$ cat config.mk
export PLATFORM = ihp-sg13g2
export DESIGN_NAME = btb_update_flat
export DESIGN_NICKNAME = d
export VERILOG_FILES = /design/src/rtl/lc3b_type.sv /design/src/rtl/btb_update_if.sv /design/src/rtl/btb_plru.sv /design/src/rtl/btb_update.sv /design/src/flat_wrapper.sv
export SDC_FILE = /design/constraint.sdc
export NUM_CORES = 1
export LEC_CHECK = 0
export BUFFER_PORTS_ARGS = -buffer_cell sg13g2_buf_2
export CORE_ASPECT_RATIO = 1.5
export CORE_UTILIZATION = 58
export CTS_CLUSTER_DIAMETER = 100
export DETAILED_ROUTE_END_ITERATION = 10
export MAX_ROUTING_LAYER = Metal4
export PLACE_DENSITY = 0.88
export SLEW_MARGIN = 5
export SYNTH_ARGS = -nofsm -noshare
export SYNTH_HDL_FRONTEND = slang
export SYNTH_SLANG_ARGS = --single-unit
$ cat constraint.sdc
create_clock -name clk -period 2.85 [get_ports clk]
set_clock_uncertainty 0.15 [all_clocks]
set_input_delay 0.285 -clock clk [delete_from_list [all_inputs] [get_ports clk]]
set_output_delay 0.285 -clock clk [all_outputs]
set_load 0.1 [all_outputs]
$ cat src/rtl/lc3b_type.sv
// ============================================================================
//  Module      : lc3b_type (package)
//  Description : Shared LC-3b types. Carries the branch target buffer field
//                types, the update-request record buffered by btb_update and
//                the two-bit saturating predictor step function.
//  Revision    : 1.0  initial BTB update slice
// ============================================================================
`default_nettype none

package lc3b_type;

    typedef logic [15:0] lc3b_word;

    typedef logic [2:0]  lc3b_btb_index;
    typedef logic [11:0] lc3b_btb_tag;
    typedef logic [1:0]  lc3b_btb_pred;
    typedef logic [2:0]  lc3b_btb_lru;

    // Weakly-taken: a freshly allocated entry predicts taken but flips
    // after a single not-taken outcome.
    localparam lc3b_btb_pred BTB_PRED_INIT = 2'b10;

    // One resolved-branch update, already split into set index and tag.
    typedef struct packed {
        lc3b_btb_tag   tag;
        lc3b_btb_index index;
        lc3b_word      target;
        logic          taken;
    } btb_upd_entry_t;

    // Two-bit saturating counter step.
    function automatic lc3b_btb_pred btb_pred_next(input lc3b_btb_pred p,
                                                   input logic         taken);
        if (taken) begin
            return (p == 2'b11) ? p : p + 2'd1;
        end
        return (p == 2'b00) ? p : p - 2'd1;
    endfunction

endpackage

`default_nettype wire

$ cat src/rtl/btb_update_if.sv
// ============================================================================
//  Module      : btb_update_if
//  Description : Resolved-branch update handshake from execute to the BTB
//                update engine. A request transfers when upd_valid and
//                upd_ready are both high on a rising clock edge.
//  Ports       : upd_valid, upd_pc, upd_target, upd_taken (master -> slave)
//                upd_ready (slave -> master)
//  Revision    : 1.0  initial BTB update slice
// ============================================================================
`default_nettype none

interface btb_update_if;
    import lc3b_type::*;

    logic     upd_valid;
    lc3b_word upd_pc;
    lc3b_word upd_target;
    logic     upd_taken;
    logic     upd_ready;

    modport master (
        output upd_valid,
        output upd_pc,
        output upd_target,
        output upd_taken,
        input  upd_ready
    );

    modport slave (
        input  upd_valid,
        input  upd_pc,
        input  upd_target,
        input  upd_taken,
        output upd_ready
    );

endinterface

`default_nettype wire

$ cat src/rtl/btb_plru.sv
// ============================================================================
//  Module      : btb_plru
//  Description : Combinational tree pseudo-LRU for a 4-way set. Produces the
//                replacement victim for the current state and the state after
//                touching a given way. Used by both lookup and update paths.
//                Bit map: lru[0]=b0 (root), lru[1]=b1 (ways 0/1),
//                lru[2]=b2 (ways 2/3).
//  Ports       : lru      in  current PLRU bits of the set
//                way      in  way being touched
//                victim   out way to replace next
//                next_lru out PLRU bits after touching 'way'
//  Revision    : 1.0  initial BTB update slice
// ============================================================================
`default_nettype none

module btb_plru
    import lc3b_type::*;
(
    input  lc3b_btb_lru lru,
    input  logic [1:0]  way,
    output logic [1:0]  victim,
    output lc3b_btb_lru next_lru
);

    always_comb begin
        if (lru[0]) begin
            victim = lru[2] ? 2'd3 : 2'd2;
        end else begin
            victim = lru[1] ? 2'd1 : 2'd0;
        end
    end

    // Touching a way points the root at the opposite half and the leaf bit
    // at the sibling; the other half's leaf bit is left alone.
    always_comb begin
        next_lru = lru;
        if (!way[1]) begin
            next_lru[0] = 1'b1;
            next_lru[1] = (way == 2'd0);
        end else begin
            next_lru[0] = 1'b0;
            next_lru[2] = (way == 2'd2);
        end
    end

endmodule

`default_nettype wire

$ cat src/rtl/btb_update.sv
// ============================================================================
//  Module      : btb_update
//  Description : BTB update engine. Buffers resolved-branch updates in a
//                2-entry FIFO and retires each with a READ (fetch set state)
//                followed by a WRITE (single-entry write + PLRU update).
//  Ports       : clk, rst           clock, asynchronous active-high reset
//                upd (slave)        update request handshake
//                rd_index           set index to storage read port
//                rd_tag/valid/pred/lru  set contents for rd_index
//                wr_en, wr_index, wr_way, wr_tag, wr_target, wr_pred
//                                   single-entry storage write
//                wr_lru_en, wr_lru  PLRU write for wr_index
//                busy               work pending or in progress
//  Revision    : 1.0  initial BTB update slice
// ============================================================================
`default_nettype none

module btb_update
    import lc3b_type::*;
#(
    parameter int WAYS = 4,
    parameter int SETS = 8
)(
    input  logic                      clk,
    input  logic                      rst,

    btb_update_if.slave               upd,

    output logic [$clog2(SETS)-1:0]   rd_index,
    input  lc3b_btb_tag [WAYS-1:0]    rd_tag,
    input  logic        [WAYS-1:0]    rd_valid,
    input  lc3b_btb_pred [WAYS-1:0]   rd_pred,
    input  lc3b_btb_lru               rd_lru,

    output logic                      wr_en,
    output logic [$clog2(SETS)-1:0]   wr_index,
    output logic [1:0]                wr_way,
    output lc3b_btb_tag               wr_tag,
    output lc3b_word                  wr_target,
    output lc3b_btb_pred              wr_pred,

    output logic                      wr_lru_en,
    output lc3b_btb_lru               wr_lru,

    output logic                      busy
);

    localparam logic [1:0] ST_IDLE  = 2'd0;
    localparam logic [1:0] ST_READ  = 2'd1;
    localparam logic [1:0] ST_WRITE = 2'd2;

    // ------------------------------------------------------------------
    // Request FIFO
    // ------------------------------------------------------------------
    btb_upd_entry_t r_fifo [2];
    logic           r_rd_ptr;
    logic           r_wr_ptr;
    logic [1:0]     r_count;
    logic [1:0]     r_state;

    logic           w_full;
    logic           w_push;
    logic           w_pop;
    logic [1:0]     w_count_nxt;
    btb_upd_entry_t w_new;
    btb_upd_entry_t w_head;
    logic           w_unused_pc0;

    // pc[0] is always zero for LC-3b instruction addresses.
    assign w_unused_pc0 = upd.upd_pc[0];

    assign w_full        = (r_count == 2'd2);
    // Readiness depends only on current occupancy, so a pop in the same
    // cycle never lets a third request in.
    assign upd.upd_ready = ~rst & ~w_full;
    assign w_push        = upd.upd_valid & upd.upd_ready;
    assign w_pop         = (r_state == ST_WRITE);
    assign w_count_nxt   = r_count + {1'b0, w_push} - {1'b0, w_pop};

    assign w_new.tag    = upd.upd_pc[15:4];
    assign w_new.index  = upd.upd_pc[3:1];
    assign w_new.target = upd.upd_target;
    assign w_new.taken  = upd.upd_taken;

    assign w_head = r_fifo[r_rd_ptr];

    always_ff @(posedge clk or posedge rst) begin
        if (rst) begin
            r_fifo[0] <= '0;
            r_fifo[1] <= '0;
            r_rd_ptr  <= 1'b0;
            r_wr_ptr  <= 1'b0;
            r_count   <= 2'd0;
        end else begin
            if (w_push) begin
                r_fifo[r_wr_ptr] <= w_new;
                r_wr_ptr         <= ~r_wr_ptr;
            end
            if (w_pop) begin
                r_rd_ptr <= ~r_rd_ptr;
            end
            r_count <= w_count_nxt;
        end
    end

    // ------------------------------------------------------------------
    // Sequencer
    // ------------------------------------------------------------------
    logic [1:0] w_state_nxt;

    always_comb begin
        w_state_nxt = r_state;
        case (r_state)
            ST_IDLE:  if (r_count != 2'd0) w_state_nxt = ST_READ;
            ST_READ:  w_state_nxt = ST_WRITE;
            ST_WRITE: w_state_nxt = (w_count_nxt != 2'd0) ? ST_READ : ST_IDLE;
            default:  w_state_nxt = ST_IDLE;
        endcase
    end

    always_ff @(posedge clk or posedge rst) begin
        if (rst) begin
            r_state <= ST_IDLE;
        end else begin
            r_state <= w_state_nxt;
        end
    end

    assign busy = (r_count != 2'd0) || (r_state != ST_IDLE);

    // ------------------------------------------------------------------
    // READ: look up the head's set and capture everything WRITE needs
    // ------------------------------------------------------------------
    logic        w_hit;
    logic [1:0]  w_hit_way;

    assign rd_index = (r_state == ST_READ) ? w_head.index : '0;

    // Scan from the top so the lowest matching way wins.
    always_comb begin
        w_hit     = 1'b0;
        w_hit_way = 2'd0;
        for (int w = WAYS - 1; w >= 0; w--) begin
            if (rd_valid[w] && (rd_tag[w] == w_head.tag)) begin
                w_hit     = 1'b1;
                w_hit_way = 2'(w);
            end
        end
    end

    logic              r_hit;
    logic [1:0]        r_hit_way;
    lc3b_btb_pred      r_hit_pred;
    logic [WAYS-1:0]   r_valid;
    lc3b_btb_lru       r_lru;

    always_ff @(posedge clk or posedge rst) begin
        if (rst) begin
            r_hit      <= 1'b0;
            r_hit_way  <= 2'd0;
            r_hit_pred <= 2'd0;
            r_valid    <= '0;
            r_lru      <= '0;
        end else if (r_state == ST_READ) begin
            r_hit      <= w_hit;
            r_hit_way  <= w_hit_way;
            r_hit_pred <= rd_pred[w_hit_way];
            r_valid    <= rd_valid;
            r_lru      <= rd_lru;
        end
    end

    // ------------------------------------------------------------------
    // WRITE: choose the way, compute new predictor and PLRU state
    // ------------------------------------------------------------------
    logic        w_any_invalid;
    logic [1:0]  w_first_invalid;
    logic [1:0]  w_victim;
    logic [1:0]  w_way;
    lc3b_btb_lru w_lru_nxt;
    logic        w_do_write;

    always_comb begin
        w_any_invalid   = 1'b0;
        w_first_invalid = 2'd0;
        for (int w = WAYS - 1; w >= 0; w--) begin
            if (!r_valid[w]) begin
                w_any_invalid   = 1'b1;
                w_first_invalid = 2'(w);
            end
        end
    end

    assign w_way = r_hit         ? r_hit_way       :
                   w_any_invalid ? w_first_invalid : w_victim;

    btb_plru u_plru (
        .lru      (r_lru),
        .way      (w_way),
        .victim   (w_victim),
        .next_lru (w_lru_nxt)
    );

    // A not-taken branch that misses is not worth a BTB entry.
    assign w_do_write = (r_state == ST_WRITE) && (r_hit || w_head.taken);

    always_comb begin
        wr_en     = 1'b0;
        wr_index  = '0;
        wr_way    = 2'd0;
        wr_tag    = '0;
        wr_target = '0;
        wr_pred   = 2'd0;
        wr_lru_en = 1'b0;
        wr_lru    = '0;
        if (w_do_write) begin
            wr_en     = 1'b1;
            wr_index  = w_head.index;
            wr_way    = w_way;
            wr_tag    = w_head.tag;
            wr_target = w_head.target;
            wr_pred   = r_hit ? btb_pred_next(r_hit_pred, w_head.taken)
                              : BTB_PRED_INIT;
            wr_lru_en = 1'b1;
            wr_lru    = w_lru_nxt;
        end
    end

endmodule

`default_nettype wire

$ cat src/flat_wrapper.sv
// flat-port wrapper written by rule: the top's interface ports become plain ports
module btb_update_flat import lc3b_type::*;
#(
    parameter int WAYS = 4,
    parameter int SETS = 8
)
  (clk, rst, rd_index, rd_tag, rd_valid, rd_pred, rd_lru, wr_en, wr_index, wr_way, wr_tag, wr_target, wr_pred, wr_lru_en, wr_lru, busy, upd_upd_valid, upd_upd_pc, upd_upd_target, upd_upd_taken, upd_upd_ready);
  btb_update_if upd_i ();
  input  logic clk;
  input  logic rst;
  output logic [$clog2(SETS)-1:0] rd_index;
  input  lc3b_btb_tag [WAYS-1:0] rd_tag;
  input  logic        [WAYS-1:0] rd_valid;
  input  lc3b_btb_pred [WAYS-1:0] rd_pred;
  input  lc3b_btb_lru rd_lru;
  output logic wr_en;
  output logic [$clog2(SETS)-1:0] wr_index;
  output logic [1:0] wr_way;
  output lc3b_btb_tag wr_tag;
  output lc3b_word wr_target;
  output lc3b_btb_pred wr_pred;
  output logic wr_lru_en;
  output lc3b_btb_lru wr_lru;
  output logic busy;
  input wire logic [$bits(upd_i.upd_valid)-1:0] upd_upd_valid;
  input wire logic [$bits(upd_i.upd_pc)-1:0] upd_upd_pc;
  input wire logic [$bits(upd_i.upd_target)-1:0] upd_upd_target;
  input wire logic [$bits(upd_i.upd_taken)-1:0] upd_upd_taken;
  output wire logic [$bits(upd_i.upd_ready)-1:0] upd_upd_ready;
  assign upd_i.upd_valid = upd_upd_valid;
  assign upd_i.upd_pc = upd_upd_pc;
  assign upd_i.upd_target = upd_upd_target;
  assign upd_i.upd_taken = upd_upd_taken;
  assign upd_upd_ready = upd_i.upd_ready;
  btb_update #(.WAYS(WAYS), .SETS(SETS)) u_core (.clk(clk), .rst(rst), .upd(upd_i), .rd_index(rd_index), .rd_tag(rd_tag), .rd_valid(rd_valid), .rd_pred(rd_pred), .rd_lru(rd_lru), .wr_en(wr_en), .wr_index(wr_index), .wr_way(wr_way), .wr_tag(wr_tag), .wr_target(wr_target), .wr_pred(wr_pred), .wr_lru_en(wr_lru_en), .wr_lru(wr_lru), .busy(busy));
endmodule
==> metrics.md, run 1 <==
| Metric | Value |
|---|---|
| Status | `finished, violations left` |
| Failing checks | `max-fanout violations` |
| TritonRoute pass-1 iters | `4` |
| Syn_area_per_cell | `a little under 20 µm²` |
| Core ar. | `around 14,000 µm²` |
| DR WL/cell | `29.93 µm` |
| Syn nets | `around 540` |
| First-pass GRT wire length | `around 28,000 µm` |
| Sum Neg Setup Slack | `0 ns` |
| Clock-pin slew on the worst setup and hold paths | `about 0.030 ns` |
| Post-detail-place hpwl | `~15,000 µm` |
| # rows | `38` |
| GP Congestion | `roughly 0.72` |
| Initial Util | `0.6042` |
| Register area share after synthesis | `0.4704` |
| Simple-Gate Fraction of Synth Area | `0.1457` |
| Slew headroom | `0.8325` |
| Worst-margin pin slew | `between 0.4 and 0.5 ns` |
| Post-synthesis cell area | `around 8500 µm²` |
| Max-cap viol count | `0` |
| Startpoint types | `flip-flop` |
| Final setup violating endpoints | `0` |
| Maximum clock path buffer count | `2` |
| Gr ovfl total | `0` |
| Largest net degree at the start of global routing | `17` |
| Max-fanout violation count | `1` |
| Final Max Slew Viols | `0` |
| WL Metal4 | `around 1300 µm` |
| Final min period | `2.323 ns` |
| Leak Pwr | `321.4 nW` |
| Worst-path cell chain | `mux2_1, o21ai_1, buf_1, buf_1, nor2_1, buf_2` |
| Top cell type by total area after synthesis | `dfrbpq_1` |
| Worst min-delay path category | `input port to flip-flop` |
| RSZ-0062 raised after global routing | `no` |
| Nets@finish | `705` |
| Req. time, crit path | `between 2 and 2.5 ns` |
| Ports | `~140` |
| Clock Tree Root | `buf_8` |
| Port-buffer cells | `approximately 140` |
| # DRC | `0` |
| Cells after synthesis | `roughly 440` |
| Most common cell after layout, fill and taps aside | `buf_2` |
| Final ANT Viol Nets | `0` |
| Non-filler instance count after layout | `618` |
| Post-CTS setup buffer count | `0` |
| Post-cts resize count | `0` |
| Critical path buffer and inverter count | `3` |
| XOR/XNOR Fraction of Synth Area | `0.09178` |
| Detail-routed via count per cell | `around 6.3` |
| GRT Util Overall | `0.1428` |
| Kind of critical path | `flip-flop to output port` |
| Routed wl Metal3 | `about 7300 µm` |
| WL final | `18,500 µm` |
| CP max-delay cell | `o21ai_1` |
| Clk Latency, worst-skew pair | `0.29 ns` |
| Hold Fails Final Rpt | `0` |
| Layout filler cell count | `between 500 and 600` |
| VDD IR max | `10.82 mV` |
| Largest family of logic cells by synthesized area | `multiplexers` |
| Most used cell, CP | `buf_1` |
| Die X | `about 130 µm` |
| Delay-heaviest family, CP | `buffers and inverters` |
| Vias in the first global route | `between 3,000 and 4,000` |
| P&R area growth vs syn | `22.86%` |
| N_diodes | `0` |
| Number of hold buffers added after CTS | `0` |
| Setup crit end kind | `output port` |
| CTS tree | `done` |
| Initial DRC Count | `280` |
| Tap Count | `0` |
| Register area | `roughly 4000 µm²` |
| Synth top area share | `0.4704` |
| Post-Place Cells | `slightly below 600` |
| Synth area leaders | `dfrbpq_1, mux2_1, xnor2_1` |
| Max Clk Rate | `430.6 MHz` |
| H-tree Lvls | `4` |
| Die footprint | `24,620 µm²` |
| Commonest cells after routing, fill and taps aside | `buf_2, mux2_1, dfrbpq_1` |
| Ys Warns | `1` |
| Critical path peak fanout | `8` |
| Initial antenna violation count | `0` |
| Critical path data arrival time | `approximately 1.9 ns` |
| Die Ht | `~180 µm` |
| DRT Metal2 WL | `roughly 9900 µm` |
| Power Dens Cells | `between 500 and 600 nW/µm²` |
| Yosys cell types | `30` |
| CTS Buf Count | `17` |
| Share of layout cells above drive strength 1 | `0.2767` |
| Compound-Gate Fraction of Synth Area | `0.04461` |
| Vias | `slightly below 4,000` |
| CP max stage delay | `~0.34 ns` |
| Final period utilization | `0.8150` |
| Main synth FF type | `dfrbpq_1` |
| Footprint of the multi-input gates | `around 4000 µm²` |
| Clock sink total | `between 80 and 90` |
| Number of synthesized register bits | `82` |
| Mux cell area share after synthesis | `0.1899` |
==> Yosys cell counts, types with 3 or more instances <==
cell and instances:
nor2b_1 33, inv_1 13, or4_1 3, nand3_1 9, nand2b_1 3, xnor2_1 54, buf_8 8, o21ai_1 10
mux2_2 4, mux2_1 85, nand4_1 17, and2_1 7, nor4_2 4, dfrbpq_1 82, nor2_1 26, buf_2 3
buf_1 18, a21oi_1 26, nand2_1 15, nor3_1 5, nor4_1 4
==> path summary, 6_finish.rpt <==
path | from | slack, ns | to | depth (start not counted)
worst max register to register | u_core.r_rd_ptr | 0.63 | u_core.r_hit_pred[1] | 9
worst max-delay path | u_core.r_rd_ptr | 0.53 | wr_target[4] | 6
worst min register to register | u_core.r_state[0] | 0.14 | u_core.r_state[0] | 1
worst min-delay path | rd_lru[2] | 0.04 | u_core.r_lru[2] | 2
max in group asynchronous | rst | 1.64 | u_core.r_fifo[56] | 5
min in group asynchronous | rst | 0.18 | u_core.r_lru[0] | 2
==> cells by family after synthesis <==
family,Yosys count
AOI/OAI and AO/OA,40
xor gates and xnor gates,54
buffers and inverters,45
DFF,82
muxes,89
and+or+nand+nor,132
==> metal layers <==
| metal | part of all wire | vias to the layer above | track usage |
|---|---|---|---|
| Metal4 | 0.068 | 0 | 0.006931 |
| Metal5 | 0 | - | - |
| Metal2 | 0.54 | 1762 | 0.2778 |
| Metal3 | 0.39 | 189 | 0.1434 |
| Metal1 | - | 1926 | - |
==> per-stage QoR <==
stage	utilization	power (W)	worst slack (ns)	instance area, µm²	hold slack, ns
after floorplan	-	0.004709	0.6575	8540	0.09759
after global routing	0.7424	0.006552	0.3234	10490	0.01006
after detailed placement	0.6840	0.005037	0.6579	9667	0.1230
after global placement	0.6840	0.004929	0.6920	9667	0.1093
after CTS	0.7424	0.006289	0.4551	10490	0.01766
final	0.7424	0.006283	0.5274	10490	0.03505
==> report_power, final <==
group / internal (W) / switching (W)
Combinational: 0.00101 / 0.00149
Clock: 0.000853 / 0.000368
Sequential: 0.00233 / 0.000225
Total: 0.00420 / 0.00208
==> cell type report <==
class,count,share of cell area
inverters,13,0.006744
clock inverters,14,0.007263
flip-flops and latches,82,0.3828
clock buffers,17,0.07142
repair buffers,177,0.1475
multi-input cells,315,0.3842
==> state kept, by name, summed over array words and instances (netlist names) <==
register,flops
u_core.r_lru,3
u_core.r_hit,1
u_core.r_hit_pred,2
u_core.r_wr_ptr,1
u_core.r_rd_ptr,1
u_core.r_count,2
u_core.r_valid,4
u_core.r_hit_way,2
u_core.r_fifo,64
u_core.r_state,2
Power figures use the tool's default switching activity.
==> run 2, diff against run 1 <==
--- a/config.mk
+++ b/config.mk
@@ -7,11 +7,11 @@
 export LEC_CHECK = 0
 export BUFFER_PORTS_ARGS = -buffer_cell sg13g2_buf_2
 export CORE_ASPECT_RATIO = 1.5
-export CORE_UTILIZATION = 58
+export CORE_UTILIZATION = 54
 export CTS_CLUSTER_DIAMETER = 100
 export DETAILED_ROUTE_END_ITERATION = 10
 export MAX_ROUTING_LAYER = Metal4
-export PLACE_DENSITY = 0.88
+export PLACE_DENSITY = 0.83
 export SLEW_MARGIN = 5
 export SYNTH_ARGS = -nofsm -noshare
 export SYNTH_HDL_FRONTEND = slang
==> constraint.sdc (replaced) <==
create_clock -name clk -period 2.3 [get_ports clk]
set_clock_uncertainty 0.15 [all_clocks]
set_input_delay 0.23 -clock clk [delete_from_list [all_inputs] [get_ports clk]]
set_output_delay 0.23 -clock clk [all_outputs]
set_load 0.1 [all_outputs]
==> run 2 against run 1 <==
  * The flow still finishes with violations (max-fanout violations)
  * Sequential power rose by 24%
  * Critical path depth increased by 2
  * Worst hold slack worse by 0.010 ns
  * Non-clock buffer count increased by 44
  * Cell area up 6.5%
  * Global-route usage grew 0.21 points
  * Largest power group unchanged
  * Highest routed layer unchanged
==> metrics.md, run 2 (synthesis results as in run 1) <==
| Metric | Value |
|---|---|
| Top Layer Used | `Metal4` |
| Critical path peak fanout | `8 (unchanged)` |
| Slew headroom | `0.8345 (+0.001971)` |
| Startpoint types | `flip-flop` |
| Final min period | `roughly 2.1 ns` |
| DR WL/cell | `29.68 µm (-0.82%)` |
| Max Clk Rate | `466.3 MHz` |
| HP Start | `rd_valid[3]` |
| Most common cell after layout, fill and taps aside | `buf_2` |
| Worst-path cell chain | `buf_1, mux2_1, o21ai_1, buf_2, buf_2, inv_1, and2_1, buf_2` |
| Core ar. | `15,460 µm² (+9.4%)` |
| CP max-delay cell | `dfrbpq_2` |
| H-tree Lvls | `4 (unchanged)` |
| Final design utilization | `0.7230 (-0.01936)` |
| Hold Fails Final Rpt | `0 (unchanged)` |
| Detail-routed via count per cell | `6.125 (-2.4%)` |
| Die footprint | `26,030 µm² (+5.7%)` |
| Post-detail-place hpwl | `15,220 µm (+1.3%)` |
| Clock sink total | `82 (unchanged)` |
| # DRC | `0 (unchanged)` |
| Clock Tree Root | `buf_8` |
| Most used cell, CP | `buf_2` |
| Die Ht | `189.0 µm (+2.9%)` |
| Final Max Slew Viols | `0 (unchanged)` |
| R2r endpoint | `u_core.r_hit_pred[1]` |
| Final ANT Viol Nets | `0 (unchanged)` |
| Reg2Reg Depth | `9 (unchanged)` |
| Vias in the first global route | `4,229 (+6.4%)` |
| Clock-pin slew on the worst setup and hold paths | `0.03 ns (about the same)` |
| # rows | `40 (+5.3%)` |
| Nets@finish | `749 (+6.2%)` |
| Max-cap viol count | `0 (unchanged)` |
| Final period utilization | `0.9325` |
| Req. time, crit path | `1.92 ns (-0.49 ns)` |
| Gr ovfl total | `0 (unchanged)` |
| CTS tree | `done` |
| CTS Buf Count | `17 (unchanged)` |
| Clk Latency, worst-skew pair | `0.30 ns (about the same)` |
| Critical path buffer and inverter count | `5 (+2)` |
| GRT Util Overall | `0.1449 (+0.002124)` |
| Power Dens Cells | `705.9 nW/µm² (+18%)` |
| Setup crit end kind | `output port` |
| WL Metal4 | `1147 µm (-9.2%)` |
| Sum Neg Setup Slack | `0 ns (unchanged)` |
| Final instance area | `11,180 µm² (+6.5%)` |
| Tap Count | `0 (unchanged)` |
| R2r setup slk | `0.30 ns (-0.33 ns)` |
| GP Congestion | `0.7780 (+7.6%)` |
| Post-Place Cells | `592 (+0.85%)` |
| Routed wl Metal3 | `7672 µm (+5.2%)` |
| DP Area | `9709 µm² (+0.43%)` |
| Port-buffer cells | `142 (unchanged)` |
| Hold Crit Depth | `3 (+1)` |
| Max-fanout violation count | `1 (unchanged)` |
| Initial DRC Count | `254 (-9.3%)` |
| RSZ-0062 raised after global routing | `no` |
| Failing checks | `max-fanout violations` |
| Largest regs | `u_core.r_fifo (64), u_core.r_valid (4), u_core.r_lru (3)` |
| Share of layout cells above drive strength 1 | `0.2628 (-0.01386)` |
| Die X | `137.7 µm (+2.7%)` |
| Kind of critical path | `flip-flop to output port` |
| Vias | `4,055 (+4.6%)` |
| Hold_ws | `0.02500 ns (-0.01004 ns)` |
| Leak Pwr | `373.9 nW (+16%)` |
| P&R area growth vs syn | `30.87%` |
| Ports | `144 (unchanged)` |
| Crit Reg-Reg Startpoint | `u_core.r_rd_ptr` |
| Initial antenna violation count | `0 (unchanged)` |
| Initial Util | `0.5525 (-0.05177)` |
| Largest register by flop count | `u_core.r_fifo` |
| WL final | `19,650 µm (+6.2%)` |
| CP max stage delay | `0.25 ns (-0.09 ns)` |
| Worst-margin pin slew | `0.4150 ns (-0.004943 ns)` |
| Worst setup startpoint | `u_core.r_rd_ptr` |
| Hold EP | `u_core.r_valid[3]` |
| N_diodes | `0 (unchanged)` |
| Post-CTS setup buffer count | `0 (unchanged)` |
| Non-filler instance count after layout | `662 (+7.1%)` |
| DRT Metal2 WL | `10,830 µm (+8.9%)` |
| TritonRoute pass-1 iters | `5 (+1)` |
| Final setup violating endpoints | `0 (unchanged)` |
| Maximum clock path buffer count | `2 (unchanged)` |
| VDD IR max | `6.855 mV (-37%)` |
| Critical path data arrival time | `1.76 ns (-0.13 ns)` |
| Worst min-delay path category | `input port to flip-flop` |
| Delay-heaviest family, CP | `buffers and inverters` |
| Largest net degree at the start of global routing | `17 (unchanged)` |
| First-pass GRT wire length | `30,160 µm (+7.7%)` |
| Status | `finished, violations left` |
| Max reg flops | `64 (unchanged)` |
| Commonest cells after routing, fill and taps aside | `buf_2, mux2_1, dfrbpq_1` |
-- run 2: cell count changes in the layout (fill, tap and decap cells not counted) --
cell and delta:
buf_1 +3, buf_2 +1, buf_4 +1, dfrbpq_1 -1, dfrbpq_2 +1, dlygate4sd3_1 +39
-- run 2: cell type report --
cell class                 count  area [µm²]
clock buffer                  17       749.3
timing repair buffer         221        2230
fill                         634        4282
clock inverter                14       76.20
inverter                      13       70.76
multi-input combinational    315        4032
sequential                    82        4019
-- run 2: worst register-to-register path, stage delays in order (launching register included) --
cell	delay, ns
dfrbpq_2	0.25
buf_4	0.15
mux2_1	0.26
xnor2_1	0.14
nand4_1	0.16
nor4_2	0.25
a21oi_1	0.16
o21ai_1	0.12
nand2b_1	0.08
a221oi_1	0.15
-- run 2: per-layer routing --
metal   vias to the layer above  global-route usage
Metal4                        0             0.01088
Metal3                      161              0.1424
Metal5                        -                   -
Metal2                     1878              0.2821
Metal1                     2016                   -
-- run 2: where the power goes --
part | internal [W] | total (W) | switching, W
Clock | 0.00106 | 0.00152 | 0.000464
Sequential | 0.00289 | 0.00318 | 0.000292
Combinational | 0.00130 | 0.00318 | 0.00188
Total | 0.00525 | 0.00789 | 0.00264
-- run 2: worst max-delay path by stage --
stage,end,slack (ns),cells past startpoint
2_1_floorplan,u_core.r_fifo[32],0.16,6
3_3_place_gp,u_core.r_hit_pred[1],0.28,9
3_5_place_dp,u_core.r_hit_pred[1],0.22,9
4_1_cts,wr_lru[1],0.02,8
5_1_grt,wr_lru[1],0.04,8
6_report,wr_lru[1],0.16,8
-- run 2: stage by stage --
step / power (W) / setup WS (ns)
floorplan: 0.005835 / 0.1620
global placement: 0.006136 / 0.2771
detailed placement: 0.006254 / 0.2161
CTS: 0.007858 / 0.01848
global route: 0.008211 / 0.03821
finish: 0.007890 / 0.1553
-- run 2: what timing repair did --
| item | CTS | global route |
|---|---|---|
| pin swaps | 0 | 0 |
| resized for setup | 1 | 2 |
| endpoints found under the hold margin | 69 | 1 |
| endpoints found under the setup margin | 2 | 21 |
| hold buffers | 38 | 1 |
==> run 3, diff against run 2 <==
--- a/config.mk
+++ b/config.mk
@@ -7,12 +7,13 @@
 export LEC_CHECK = 0
 export BUFFER_PORTS_ARGS = -buffer_cell sg13g2_buf_2
 export CORE_ASPECT_RATIO = 1.5
-export CORE_UTILIZATION = 54
+export CORE_UTILIZATION = 53
 export CTS_CLUSTER_DIAMETER = 100
 export DETAILED_ROUTE_END_ITERATION = 10
 export MAX_ROUTING_LAYER = Metal4
-export PLACE_DENSITY = 0.83
+export PLACE_DENSITY = 0.82
 export SLEW_MARGIN = 5
 export SYNTH_ARGS = -nofsm -noshare
 export SYNTH_HDL_FRONTEND = slang
+export SYNTH_HIERARCHICAL = 1
 export SYNTH_SLANG_ARGS = --single-unit
==> run 3 against run 2 <==
  * The run still ends with max-fanout violations unresolved
  * Clock power is essentially flat
  * First-iteration DRC count fell by 18%
  * Die area shrank 1.1%
  * Worst hold slack gained 0.014 ns
  * Flip-flop and latch count unchanged
  * Global-route usage is 0.33 points lower
  * Cell area is 1.8% lower
  * Maximum frequency shrank 1.0%
  * Sequential power about the same
  * Via count down 6.5%
  * Wire length fell by 3.5%
  * Critical path type unchanged
  * Critical endpoint is now wr_lru[0]
==> metrics.md, run 3 <==
| Metric | Value |
|---|---|
| Die footprint | `25,730 µm² (-1.1%)` |
| First-pass GRT wire length | `29,350 µm (-2.7%)` |
| Final Max Slew Viols | `0 (unchanged)` |
| Sum Neg Setup Slack | `0 ns (unchanged)` |
| N_diodes | `0 (unchanged)` |
| Status | `finished, violations left` |
| Power Dens Cells | `697.8 nW/µm² (-1.2%)` |
| Max Clk Rate | `461.4 MHz (-1.0%)` |
| RSZ-0062 raised after global routing | `no` |
| Post-synthesis cell area | `8261 µm² (-3.3%)` |
| Tap Count | `0 (unchanged)` |
| Final period utilization | `0.9423 (+0.009810)` |
| # DRC | `0 (unchanged)` |
| Core ar. | `15,310 µm² (-0.94%)` |
| Top cell type by total area after synthesis | `dfrbpq_1` |
| Final ANT Viol Nets | `0 (unchanged)` |
| Maximum clock path buffer count | `2 (unchanged)` |
| Largest register by flop count | `u_core/r_fifo` |
| Initial Util | `0.5395 (-0.01301)` |
| Clock sink total | `82 (unchanged)` |
| Share of layout cells above drive strength 1 | `0.2640 (+0.001135)` |
| GP Congestion | `0.7444 (-4.3%)` |
| Most used cell, CP | `buf_2` |
| Max-fanout violation count | `1 (unchanged)` |
| Vias in the first global route | `3,970 (-6.1%)` |
| WL final | `18,970 µm (-3.5%)` |
| Nets@finish | `731 (-2.4%)` |
| Synth area leaders | `dfrbpq_1, mux2_1, xnor2_1` |
| Die X | `136.9 µm (-0.54%)` |
| Setup crit end kind | `output port` |
| Post-detail-place hpwl | `14,420 µm (-5.2%)` |
| Kind of critical path | `flip-flop to output port` |
| Die Ht | `187.9 µm (-0.59%)` |
| Port-buffer cells | `142 (unchanged)` |
| Post-Place Cells | `574 (-3.0%)` |
| Main synth FF type | `dfrbpq_1` |
| Most common cell after layout, fill and taps aside | `buf_2` |
| Gr ovfl total | `0 (unchanged)` |
| CTS tree | `done` |
| Worst-margin pin slew | `0.4812 ns (+0.06619 ns)` |
| Cells after synthesis | `422 (-4.5%)` |
| Worst min-delay path category | `input port to flip-flop` |
| DR WL/cell | `29.45 µm (-0.77%)` |
| Critical path data arrival time | `1.79 ns (+0.03 ns)` |
| Startpoint types | `flip-flop` |
| TritonRoute pass-1 iters | `6 (+1)` |
| Syn_area_per_cell | `19.58 µm² (+1.3%)` |
| Commonest cells after routing, fill and taps aside | `buf_2, mux2_1, dfrbpq_1` |
| Top cells by count, synth | `mux2_1, dfrbpq_1, xnor2_1, a21oi_1, and2_1` |
| H-tree Lvls | `4 (unchanged)` |
| CP max-delay cell | `buf_2` |
| Leak Pwr | `374.3 nW (+0.12%)` |
| Yosys cell types | `30 (unchanged)` |
| Cell with the most instances after synthesis | `mux2_1` |
| CTS Buf Count | `17 (unchanged)` |
| P&R area growth vs syn | `32.90%` |
| Max reg flops | `64 (unchanged)` |
| Register area share after synthesis | `0.4863 (+0.01591)` |
| Non-filler instance count after layout | `644 (-2.7%)` |
| Clock Tree Root | `buf_8` |
| GRT Util Overall | `0.1415 (-0.003338)` |
| # rows | `40 (unchanged)` |
| Largest regs | `u_core/r_fifo (64), u_core/r_valid (4), u_core/r_lru (3)` |
| Critical path peak fanout | `8 (unchanged)` |
| Final min period | `2.167 ns (+0.02256 ns)` |
| Ports | `144 (unchanged)` |
| Number of synthesized register bits | `82 (unchanged)` |
| Ys Warns | `5 (+4)` |
| Req. time, crit path | `1.92 ns (about the same)` |
| Vias | `3,790 (-6.5%)` |
| CP max stage delay | `0.22 ns (-0.03 ns)` |
| Synth top area share | `0.4863 (+0.01591)` |
| Clk Latency, worst-skew pair | `0.30 ns (about the same)` |
| Detail-routed via count per cell | `5.885 (-3.9%)` |
| Worst setup margin | `0.1328 ns (-0.02256 ns)` |
| VDD IR max | `5.503 mV (-20%)` |
| Failing checks | `max-fanout violations` |
| Pre-CTS setup slack | `0.1941 ns (-0.02208 ns)` |
| Max-cap viol count | `0 (unchanged)` |
| Slew headroom | `0.8081 (-0.02640)` |
| Reg2Reg Depth | `9 (unchanged)` |
| Syn nets | `521 (-3.7%)` |
| Initial DRC Count | `209 (-18%)` |
| Final setup violating endpoints | `0 (unchanged)` |
| Largest net degree at the start of global routing | `17 (unchanged)` |
| Initial antenna violation count | `0 (unchanged)` |
| Clock-pin slew on the worst setup and hold paths | `0.03 ns (about the same)` |
| Worst-path cell chain | `buf_2, buf_2, mux2_1, nor2_1, nand2b_1, inv_2, buf_1, and2_1, buf_2` |
| Hold Fails Final Rpt | `0 (unchanged)` |
| Hold Crit Depth | `4 (+1)` |
-- run 3: worst paths after layout --
check | start | endpoint | slack, ns
hold / removal | rd_pred[7] | u_core/r_hit_pred[1] | 0.04
setup / recovery | u_core/r_rd_ptr | wr_lru[0] | 0.13
hold reg to reg | u_core/r_state[0] | u_core/r_state[0] | 0.13
max in group asynchronous | rst | u_core/r_fifo[30] | 1.23
setup reg to reg | u_core/r_rd_ptr | u_core/r_hit_pred[0] | 0.33
min in group asynchronous | rst | u_core/r_fifo[41] | 0.14
-- run 3: where the power goes --
part	internal [W]	switching [W]
clock network	0.00106	0.000470
logic	0.00123	0.00174
registers	0.00289	0.000270
total	0.00518	0.00248
-- run 3: kinds of logic after synthesis --
group / synth area share
flops: 0.4863
xor+xnor: 0.09488
simple gates: 0.1221
mux: 0.1961
buf+inv: 0.05579
compound gates: 0.04481
-- run 3: worst max-delay path, delay by kind of cell, from the launching register on --
family	cells	cell delay (ns)
buffers and inverters	5	0.81
flip-flops	1	0.18
multiplexers	1	0.17
AND/OR/NAND/NOR	3	0.33
-- run 3: what timing repair did --
action / CTS / global route
gates resized for setup: 2 / 6
setup endpoints to repair: 18 / 24
hold buffers: 39 / 0
endpoints found under the hold margin: 70 / 0
setup buffers: 0 / 0
-- run 3: metal layers --
layer,part of all wire,up-vias,wire [µm],global-route usage
Metal5,0,-,0,-
Metal4,0.037,0,698,0.002687
Metal3,0.38,94,7284,0.1357
Metal2,0.58,1772,10990,0.2882
Metal1,-,1924,-,-
-- run 3: area by class of cell --
| cell class | count | area [µm²] |
|---|---|---|
| clock buffer | 17 | 749.3 |
| clock inverter | 14 | 76.20 |
| fill | 639 | 4335 |
| inverter | 15 | 85.28 |
| multi-input combinational | 292 | 3783 |
| sequential | 82 | 4017 |
| timing repair buffer | 224 | 2268 |
-- run 3: stage by stage --
stage,total power (W),util,cell area [µm²],hold slack [ns]
floorplan,0.005613,-,8261,0.09740
global placement,0.005944,0.6193,9484,0.1094
detailed placement,0.006052,0.6193,9484,0.1174
CTS,0.007639,0.7150,10950,0.02603
global route,0.007996,0.7169,10980,0.02164
finish,0.007661,0.7169,10980,0.03934
